<file path="src/rtl/alu4_pkg.sv">
// Shared definitions for the shared 4-bit ALU controller:
// opcode encodings, controller FSM states and the datapath width.
package alu4_pkg;

  localparam int DW = 4;

  localparam logic [2:0] OP_ADD = 3'b000;
  localparam logic [2:0] OP_SUB = 3'b001;
  localparam logic [2:0] OP_NOT = 3'b010;
  localparam logic [2:0] OP_AND = 3'b011;
  localparam logic [2:0] OP_OR  = 3'b100;
  localparam logic [2:0] OP_XOR = 3'b101;
  localparam logic [2:0] OP_SLT = 3'b110;
  localparam logic [2:0] OP_EQ  = 3'b111;

  typedef enum logic [1:0] {
    S_IDLE = 2'd0,
    S_EXEC = 2'd1,
    S_RESP = 2'd2
  } state_t;

endpackage

</file>
<file path="src/rtl/alu4_core.sv">
// Combinational 4-bit ALU slice: one shared adder serves add, sub, slt and eq,
// so slt/eq report the carry and overflow of their internal subtraction.
module alu4_core
  import alu4_pkg::*;
(
  input  logic [DW-1:0] a,
  input  logic [DW-1:0] b,
  input  logic [2:0]    op,
  output logic [DW-1:0] result,
  output logic          zero,
  output logic          over,
  output logic          cout
);

  logic [DW-1:0] xb;
  logic [DW:0]   sum;
  logic          arith_over;

  always_comb begin
    xb         = (op == OP_ADD) ? b : ~b;
    sum        = {1'b0, a} + {1'b0, xb} + {{DW{1'b0}}, (op != OP_ADD)};
    arith_over = (a[DW-1] == xb[DW-1]) && (sum[DW-1] != a[DW-1]);

    result = '0;
    over   = 1'b0;
    cout   = 1'b0;
    unique case (op)
      OP_ADD, OP_SUB: begin
        result = sum[DW-1:0];
        over   = arith_over;
        cout   = sum[DW];
      end
      OP_NOT: result = ~a;
      OP_AND: result = a & b;
      OP_OR:  result = a | b;
      OP_XOR: result = a ^ b;
      // signed less-than: sign of the difference corrected by overflow
      OP_SLT: begin
        result = {{(DW-1){1'b0}}, sum[DW-1] ^ arith_over};
        over   = arith_over;
        cout   = sum[DW];
      end
      OP_EQ: begin
        result = {{(DW-1){1'b0}}, (a == b)};
        over   = arith_over;
        cout   = sum[DW];
      end
      default: result = '0;
    endcase
    zero = (result == '0);
  end

endmodule

</file>
<file path="src/rtl/alu4_share_ctrl.sv">
// Round-robin sharing controller: grants one of two requesters in IDLE,
// computes on the latched operands in EXEC, and holds a tagged response in RESP.
module alu4_share_ctrl
  import alu4_pkg::*;
#(
  parameter int CNT_W = 8
) (
  input  logic             clk,
  input  logic             rst_n,
  input  logic [1:0]       req_valid,
  output logic [1:0]       req_ready,
  input  logic [DW-1:0]    req0_a,
  input  logic [DW-1:0]    req0_b,
  input  logic [2:0]       req0_op,
  input  logic [DW-1:0]    req1_a,
  input  logic [DW-1:0]    req1_b,
  input  logic [2:0]       req1_op,
  output logic             rsp_valid,
  input  logic             rsp_ready,
  output logic             rsp_id,
  output logic [DW-1:0]    rsp_result,
  output logic             rsp_zero,
  output logic             rsp_over,
  output logic             rsp_cout,
  output logic             busy,
  output logic [CNT_W-1:0] grant_cnt0,
  output logic [CNT_W-1:0] grant_cnt1
);

  state_t        state, state_next;
  logic          rr_ptr;
  logic [1:0]    grant;
  logic [DW-1:0] a_q, b_q;
  logic [2:0]    op_q;
  logic          id_q;
  logic [DW-1:0] alu_result;
  logic          alu_zero, alu_over, alu_cout;

  alu4_core u_core (
    .a      (a_q),
    .b      (b_q),
    .op     (op_q),
    .result (alu_result),
    .zero   (alu_zero),
    .over   (alu_over),
    .cout   (alu_cout)
  );

  // rr_ptr only breaks ties; a lone requester is always granted
  always_comb begin
    grant = 2'b00;
    unique case (req_valid)
      2'b01:   grant = 2'b01;
      2'b10:   grant = 2'b10;
      2'b11:   grant = rr_ptr ? 2'b10 : 2'b01;
      default: grant = 2'b00;
    endcase
  end

  always_comb begin
    state_next = state;
    req_ready  = 2'b00;
    unique case (state)
      S_IDLE: begin
        req_ready = grant;
        if (|grant) state_next = S_EXEC;
      end
      S_EXEC: state_next = S_RESP;
      S_RESP: if (rsp_valid && rsp_ready) state_next = S_IDLE;
      default: state_next = S_IDLE;
    endcase
  end

  always_ff @(posedge clk or negedge rst_n) begin
    if (!rst_n) state <= S_IDLE;
    else        state <= state_next;
  end

  always_ff @(posedge clk or negedge rst_n) begin
    if (!rst_n) begin
      rr_ptr     <= 1'b0;
      a_q        <= '0;
      b_q        <= '0;
      op_q       <= '0;
      id_q       <= 1'b0;
      rsp_valid  <= 1'b0;
      rsp_id     <= 1'b0;
      rsp_result <= '0;
      rsp_zero   <= 1'b0;
      rsp_over   <= 1'b0;
      rsp_cout   <= 1'b0;
      grant_cnt0 <= '0;
      grant_cnt1 <= '0;
    end else begin
      unique case (state)
        S_IDLE: begin
          if (grant[1]) begin
            a_q        <= req1_a;
            b_q        <= req1_b;
            op_q       <= req1_op;
            id_q       <= 1'b1;
            grant_cnt1 <= grant_cnt1 + CNT_W'(1);
          end else if (grant[0]) begin
            a_q        <= req0_a;
            b_q        <= req0_b;
            op_q       <= req0_op;
            id_q       <= 1'b0;
            grant_cnt0 <= grant_cnt0 + CNT_W'(1);
          end
        end
        S_EXEC: begin
          rsp_valid  <= 1'b1;
          rsp_id     <= id_q;
          rsp_result <= alu_result;
          rsp_zero   <= alu_zero;
          rsp_over   <= alu_over;
          rsp_cout   <= alu_cout;
        end
        S_RESP: begin
          // the requester just served loses the next tie
          if (rsp_valid && rsp_ready) begin
            rsp_valid <= 1'b0;
            rr_ptr    <= ~rsp_id;
          end
        end
        default: ;
      endcase
    end
  end

  assign busy = (state != S_IDLE);

endmodule

</file>
<file path="config.mk">
export PLATFORM = asap7
export DESIGN_NAME = alu4_share_ctrl
export DESIGN_NICKNAME = d
export VERILOG_FILES = /design/src/rtl/alu4_pkg.sv /design/src/rtl/alu4_core.sv /design/src/rtl/alu4_share_ctrl.sv
export SDC_FILE = /design/constraint.sdc
export NUM_CORES = 1
export LEC_CHECK = 0
export BUFFER_PORTS_ARGS = -buffer_cell BUFx4_ASAP7_75t_R
export CELL_PAD_IN_SITES_DETAIL_PLACEMENT = 1
export CELL_PAD_IN_SITES_GLOBAL_PLACEMENT = 1
export CORE_MARGIN = 1.2
export CORE_UTILIZATION = 25
export CORNER = TC
export CTS_BUF_LIST = BUFx2_ASAP7_75t_R BUFx4_ASAP7_75t_R BUFx8_ASAP7_75t_R
export DETAILED_ROUTE_END_ITERATION = 8
export PLACE_DENSITY_LB_ADDON = 0.1
export SLEW_MARGIN = 5
export SYNTH_ARGS = -nofsm -noshare
export SYNTH_HDL_FRONTEND = slang
export SYNTH_SLANG_ARGS = --single-unit
</file>
<file path="constraint.sdc">
# times in ps, capacitances in fF
create_clock -name clk -period 340 [get_ports clk]
set_clock_uncertainty 5 [all_clocks]
set_input_delay 34 -clock clk [delete_from_list [all_inputs] [get_ports clk]]
set_output_delay 34 -clock clk [all_outputs]
set_load 3 [all_outputs]
</file>
-- After elaboration in Yosys (flattened, before gate mapping)
Cells that the tools add are included.
- word-level logic and storage cells: 81
- flip-flop bits (word level): 40
- input port bits: 27
- equality and inequality tests: 17
- reduce and logical (&&, ||, !) cells: 18
- multiplexer cells: 20
- add/subtract/negate cells: 4
- bitwise operators: 8
- operators with widths (cell ; count):
    $pmux W4 S7 ; 1
    $mux W4 ; 5
    $add A8 B1 Y8 const B ; 2
    $eq A3 B3 Y1 const B ; 4
    $pmux W2 S3 ; 2
    $reduce_and A2 Y1 ; 5
    $mux W2 ; 4
    $not A4 Y4 ; 2
    $eq A2 B2 Y1 const B ; 3
    $eq A3 B2 Y1 const B ; 2
    $mux W3 ; 2
    $reduce_bool A2 Y1 ; 3
    $add A4 B4 Y5 ; 1
    $add A5 B1 Y5 ; 1
    $mux W1 ; 5
    $and A4 B4 Y4 ; 1
    $eq A2 B1 Y1 const B ; 2
    $eq A4 B4 Y1 ; 1
    $logic_not A4 Y1 ; 1
    $ne A2 B2 Y1 const B ; 2
    $or A4 B4 Y4 ; 1
    $reduce_or A2 Y1 ; 2
    $reduce_or A4 Y1 ; 1
    $xor A4 B4 Y4 ; 1
    other kinds (11) ; 13

-- Longest topological paths before layout
Gate-level depths: netlist of the first run.
- depth after elaboration: 9
- gate-level depth with buffers: 12
- mapped depth without buffers: 11

-- Hierarchy
Synthesis of the first run repeated with hierarchy kept, for this count alone.
- cells, all modules: 284
- area total of the unflattened synthesis: 37.704 um^2
- modules (own cells, without submodules) (module ; cells each ; area an instance (um^2) ; times used):
    alu4_share_ctrl ; 194 ; 28.839 ; 1
    alu4_core ; 90 ; 8.865 ; 1

-- Worst setup path before layout of the first run
OpenSTA, ideal clock, no wires.
- path kind: reg-to-reg
- start: register op_q[1]
- end: register rsp_zero
- path slack: -47.9 ps
- data required time: 312.6 ps
- arrival time: 360.5 ps
- stages on the path, launching flop included: 12
- setup time: 22.4 ps
- clock period less this slack: 387.9 ps
- cells stage by stage: DFFASRHQNx1 -> BUFx6f -> AND3x2 -> XNOR2x2 -> FAx1 -> INVx1 -> AND4x1 -> AO21x1 -> AO21x1 -> AOI22x1 -> AND2x2 -> AO32x1
- longest elaborated chain between the ends: 9
- ends and longest elaborated chain (what ; line ; source):
    start, declared ; alu4_share_ctrl.sv:34 ; logic [2:0] op_q;
    start signal, assigned ; alu4_share_ctrl.sv:100 ; op_q <= req1_op;
    start signal, assigned ; alu4_share_ctrl.sv:106 ; op_q <= req0_op;
    $logic_not A3 Y1 ; alu4_core.sv:20, alu4_core.sv:27 ;
    $mux W4 ; alu4_core.sv:20 ; xb = (op == OP_ADD) ? b : ~b;
    $add A4 B4 Y5 ; alu4_core.sv:21 ; sum = {1'b0, a} + {1'b0, xb} + {{DW{1'b0}}, (op != OP_ADD)};
    $add A5 B1 Y5 ; alu4_core.sv:21 ;
    $ne A1 B1 Y1 ; alu4_core.sv:22 ; arith_over = (a[DW-1] == xb[DW-1]) && (sum[DW-1] != a[DW-1]);
    $logic_and A1 B1 Y1 ; alu4_core.sv:22 ;
    $xor A1 B1 Y1 ; alu4_core.sv:39 ; result = {{(DW-1){1'b0}}, sum[DW-1] ^ arith_over};
    $pmux W4 S7 (*) ; alu4_core.sv:27 ; unique case (op)
    $logic_not A4 Y1 (*) ; alu4_core.sv:50 ; zero = (result == '0);
    end signal, assigned ; alu4_share_ctrl.sv:115 ; rsp_zero <= alu_zero;
    end, declared ; alu4_share_ctrl.sv:22 ; output logic rsp_zero,
Every way passes the cells marked *; elsewhere a longest branch is shown, timed or not.
A chain may end at the register's enable or synchronous reset.

-- Worst setup path after layout of the first run
- start: register op_q[2]
- end: register rsp_zero
The elaborated chain is that of the path after synthesis.

==> results of run 1 <==
-- path summary, 6_finish.rpt --
check                           from       endpoint  slack (ps)  cells after the start
min reg2reg                 rsp_cout       rsp_cout          50                      1
min                        req1_a[1]         a_q[1]          13                      4
max reg2reg                  op_q[2]       rsp_zero          -9                     10
min in group asynchronous      rst_n  rsp_result[2]          13                      3
max in group asynchronous      rst_n         a_q[2]         258                      4
max                          op_q[2]       rsp_zero          -9                     10
-- metrics by stage --
step | worst slack (ps) | setup TNS (ps) | hold WS [ps]
global placement | -15.7 | -24.4 | 51.7
finish | -9.07 | -18.1 | 13.4
floorplan | -33.7 | -39.6 | 7.84
detailed placement | -23.2 | -38.0 | 52.1
global route | -18.9 | -39.5 | 10.9
CTS | -11.5 | -22.7 | 11.1
-- final cells by class --
type / instances / area (µm²) / share of cell area, %
multi-input cells: 162 / 18.0 / 36.9
flip-flops and latches: 40 / 15.2 / 31.2
repair buffers: 82 / 7.90 / 16.2
well taps: 88 / 2.57 / 5.27
inverters: 58 / 2.54 / 5.21
tie cells: 40 / 1.75 / 3.59
clock buffers: 5 / 0.510 / 1.05
clock inverters: 3 / 0.277 / 0.569
-- repair_timing --
action,in CTS,in global routing
pin swaps,1,1
setup buffers,1,0
hold buffers,4,0
endpoints found under the hold margin,41,0
setup endpoints to repair,2,3
-- critical path: cells and delay by family, from the launching register on --
| family | cells | cell delay, ps |
|---|---|---|
| XOR/XNOR | 1 | 31 |
| AO/OA/AOI/OAI | 5 | 116 |
| AND/OR/NAND/NOR | 2 | 60 |
| adder cells (fa/ha/maj) | 1 | 24 |
| buffers and inverters | 1 | 30 |
| flip-flops | 1 | 67 |
-- flip-flops by register name, summed over array words and instances, names as in the netlist --
signal and count:
rr_ptr 1, rsp_over 1, grant_cnt0 8, rsp_zero 1
grant_cnt1 8, rsp_valid 1, b_q 4, id_q 1
op_q 3, rsp_result 4, a_q 4, rsp_cout 1
state 2, rsp_id 1
-- where the power goes --
group,switching (mW),internal [mW]
logic,0.345,0.366
registers,0.0589,0.242
clock network,0.0557,0.0316
-- cell usage after synthesis, types with 5 or more instances --
cell type / n
OA21x2: 8
BUFx2: 13
OA211x2: 15
OR3x1: 11
NAND2x1: 23
AND2x2: 10
OR4x1: 8
XNOR2x2: 16
DFFASRHQNx1: 40
AO21x1: 14
AOI21x1: 15
AND3x1: 5
OAI21x1: 7
INVx1: 58
-- cells by family after synthesis --
kind of cell	after synthesis
adders and majority gates	2
buffers and inverters	73
other	1
xor gates and xnor gates	20
DFF	40
and+or+nand+nor	72
AOI/OAI and AO/OA	68
-- layer usage --
metal / wire, µm / global-route usage (%) / share of wire (%) / up-vias
M4: 47 / 1.61 / 5.8 / 26
M7: 0 / 0 / 0 / -
M5: 37 / 2.05 / 4.6 / 0
M3: 358 / 9.06 / 44 / 92
M1: - / - / - / 1083
M2: 365 / 11.2 / 45 / 1465
M6: 0 / 0 / 0 / 0
==> results.yml, run 1 <==
clock_tree:
  clkTransAtPathRegs_ps: 27
  clk_path_buf_depth: 2
  cts.sink_count: 40
  cts_resized: 0
  htreeDepth: 2
  cts.root.buffer_cell: "BUFx4"
  cts_tree: "done"
  cts_buffers: 5
  clock_latency_ps: 59
global_route:
  overflow: 0
  grt_max_degree: 39
  grt_pass1_wl_mm: 1.32
  grt_usage_pct: 4.88
  grt_pass1_vias: 2635
sta:
  final_max_slew_viol_count: 0
  tightest_slew_ps: 105
  fin_ws_ps: -9.07
  rsz0062_at_grt: "true"
  fin_crit_ps: 349
  finalSetupViolations: 2
  hold_violations: 0
  max_freq_ghz: 2.86
  slew_headroom_pct: 67.1
  fin_crit_sh_pct: 103
drt:
  routed_via_density: 5.58
  wire_per_inst_um: 1.69
  drt_iter0_drc: 42
  drt_first_pass_iters: 2
  vias: 2666
  ant_nets: 0
  finalWirelength_um: 809
  drcViolationCount: 0
final_layout:
  fill_cells: 845
  layout-drive-gt1-share_pct: 37.9
  fin_area_um2: 48.7
  layoutNonFillerInstCount: 478
  final_common_cell: "BUFx4"
  area_growth_pct: 32.3
  nNetsFinal: 417
  final_cell_mix: "BUFx4, INVx1, DFFASRHQNx1, TIEHIx1, BUFx3"
  final_util_pct: 34.0
  antenna_cells: 0
synth:
  synth_fa_ha_area_share_pct: 0.912
  yosys.area.top_type_share_pct: 41.2
  ys_seq_area_share_pct: 41.2
  synthSimpleGateAreaFrac_pct: 18.2
  synth_area_leaders: "DFFASRHQNx1, XNOR2x2, INVx1, NAND2x1, AOI21x1"
  synthesis.area_um2: 36.8
  ys_ff_latch: 40
  synth_comb_area_leader: "compound AO/OA/AOI/OAI gates"
  synthFlopType: "DFFASRHQNx1"
  synth.largest_area_cell: "DFFASRHQNx1"
  ys_types: 31
  synthCells: 276
  synth-async-reset-ratio_pct: 100
  synth_compound_area_share_pct: 20.7
  syn_area_per_cell_um2: 0.133
  synth_xor_xnor_area_share_pct: 8.72
  yosys_warnings: 1
placement:
  placedInstanceArea_um2: 47.5
  io_buffers: 54
  gp_congestion: 0.523
  place_inst: 465
  hpwl_um: 635
floorplanning:
  placeableCoreArea_um2: 143
  die_y_um: 14.5
  dieArea_um2: 211
  die_w_um: 14.5
  start_util_pct: 25.7
  rows: 44
  io_pins: 55
setup_path:
  startpoint_type: "flip-flop"
  required_ps: 378
  cp.arrival_ps: 387
  cp_slowest_cell: "DFFASRHQNx1"
  path_class: "flip-flop to flip-flop"
  path_cells: "AND3x4, XNOR2x2, FAx1, BUFx3, AO21x1, AO21x1, AO32x1, AOI22x1, AND2x2, AO32x1"
  cp_max_fo: 4
  cp-end-kind: "flip-flop"
  max_stage_delay_ps: 67
worst_hold_path:
  min_path_type: "input port to flip-flop"
run_status:
  violations: "negative setup slack"
  status: "finished with violations"
run:
  maxCapViolations: 0
pwr:
  total_power_mw: 1.10
  p_leak_nw: 34.0
  power.ir.vdd_worst_uv: 3050
  p_per_area_mw_per_mm2: 22600
No activity file was read; power rests on OpenSTA's default activity.
==> run 2, diff against run 1 <==
- MAX_ROUTING_LAYER: not set -> M5
==> results.yml, run 2 (synthesized netlist as in run 1, its figures left out) <==
run_status:
  status: "finished with violations"
  violations: "negative hold slack, negative setup slack"
setup_path:
  path_class: "flip-flop to flip-flop"
  cp_max_fo: 3
  path_buf_inv: 2
  path_cells: "AND3x4, XNOR2x2, FAx1, BUFx3, AO21x1, AO21x1, AO21x1, AOI22x1, BUFx3, NAND2x1, OA21x2"
  max_stage_delay_ps: 65
  startpoint_type: "flip-flop"
  cp.arrival_ps: 383
  cp_common_cell: "AO21x1"
  cp_slowest_cell: "DFFASRHQNx1"
  required_ps: 380
  cp-end-kind: "flip-flop"
  crit_family: "compound AO/OA/AOI/OAI gates"
final_layout:
  final_util_pct: 34.1
  layout-drive-gt1-share_pct: 37.9
  layoutNonFillerInstCount: 478
  fill_cells: 859
  final_common_cell: "BUFx4"
  reg_top3: "grant_cnt0: 8 flops, grant_cnt1: 8 flops"
  area_growth_pct: 32.6
  nNetsFinal: 417
  antenna_cells: 0
  final_cell_mix: "BUFx4, INVx1, DFFASRHQNx1, TIEHIx1, BUFx3"
worst_hold_path:
  min_path_type: "input port to async pin"
sta:
  max_freq_ghz: 2.91
  finalSetupViolations: 2
  rsz0062_at_grt: "true"
  fin_crit_sh_pct: 101
  hold_violations: 3
  slew_headroom_pct: 65.9
  final_max_slew_viol_count: 0
  hold_slack_ps: -0.936
  tightest_slew_ps: 109
  fin_ws_ps: -3.71
  fin_crit_ps: 344
floorplanning:
  die_y_um: 14.5
  io_pins: 55
  rows: 44
  placeableCoreArea_um2: 143
  dieArea_um2: 211
  start_util_pct: 25.7
  die_w_um: 14.5
clock_tree:
  cts_buffers: 5
  cts.sink_count: 40
  cts.root.buffer_cell: "BUFx4"
  cts_resized: 0
  cts_tree: "done"
  clkTransAtPathRegs_ps: 29
  clk_path_buf_depth: 2
  htreeDepth: 2
  clock_latency_ps: 57
drt:
  drt_first_pass_iters: 4
  wire_per_inst_um: 1.68
  finalWirelength_um: 804
  vias: 2696
  ant_nets: 0
  drt_iter0_drc: 53
  routed_via_density: 5.64
  drcViolationCount: 0
pwr:
  p_per_area_mw_per_mm2: 22800
  p_leak_nw: 34.3
  power.ir.vdd_worst_uv: 2850
placement:
  pre_cts_slack_ps: -24.2
  io_buffers: 54
  gp_congestion: 0.568
  hpwl_um: 629
  place_inst: 465
global_route:
  grt_usage_pct: 6.24
  overflow: 0
  grt_pass1_vias: 2651
  grt_pass1_wl_mm: 1.30
  grt_max_degree: 41
run:
  maxCapViolations: 0
[run 2: routing by layer]
metal	global-route usage (%)	wire length [µm]	vias up
M7	-	0	-
M4	1.42	35	28
M3	8.88	359	92
M5	2.11	39	0
M1	-	-	1084
M6	-	0	0
M2	11.1	370	1492
[run 2: path summary, 6_finish.rpt]
path                       slack [ps]        from            end  cells past startpoint
setup / recovery                   -4     op_q[0]  rsp_result[2]                     11
max in group asynchronous         300       rst_n  grant_cnt1[6]                      2
min in group clk                   14  req1_op[1]        op_q[1]                      4
setup reg to reg                   -4     op_q[0]  rsp_result[2]                     11
hold / removal                   -0.9       rst_n       rsp_cout                      2
hold reg to reg                    50    rsp_cout       rsp_cout                      1
[run 2: where the power goes]
part / leakage [nW] / total [mW] / internal [mW] / switching [mW]
Combinational: 26.0 / 0.720 / 0.372 / 0.348
Clock: 1.04 / 0.0921 / 0.0396 / 0.0524
Sequential: 7.21 / 0.302 / 0.242 / 0.0595
Total: 34.3 / 1.11 / 0.654 / 0.460
[run 2: layout make-up]
type / instances / area, µm² / share of cell area [%]
Multi-Input combinational cell: 162 / 18.0 / 36.8
Tap cell: 88 / 2.57 / 5.26
Clock inverter: 2 / 0.175 / 0.359
Timing Repair Buffer: 82 / 7.93 / 16.3
Clock buffer: 6 / 0.685 / 1.41
Tie cell: 40 / 1.75 / 3.59
Sequential cell: 40 / 15.2 / 31.1
Inverter: 58 / 2.54 / 5.20
[run 2: repair_timing]
action	CTS	global route
hold buffers	1	1
pin swaps	2	8
hold endpoints to repair	40	1
endpoints found under the setup margin	2	4
setup buffers	2	1
[run 2: through the flow]
step	power (mW)	TNS [ps]	cell area [µm²]	hold WS, ps
2_1_floorplan	0.831	-39.6	38.6	7.84
3_3_place_gp	1.02	-24.4	47.5	51.6
3_5_place_dp	1.02	-40.9	47.5	51.9
4_1_cts	1.12	-16.3	48.6	0.0825
5_1_grt	1.17	-28.7	48.8	0.716
6_report	1.11	-6.03	48.8	-0.936
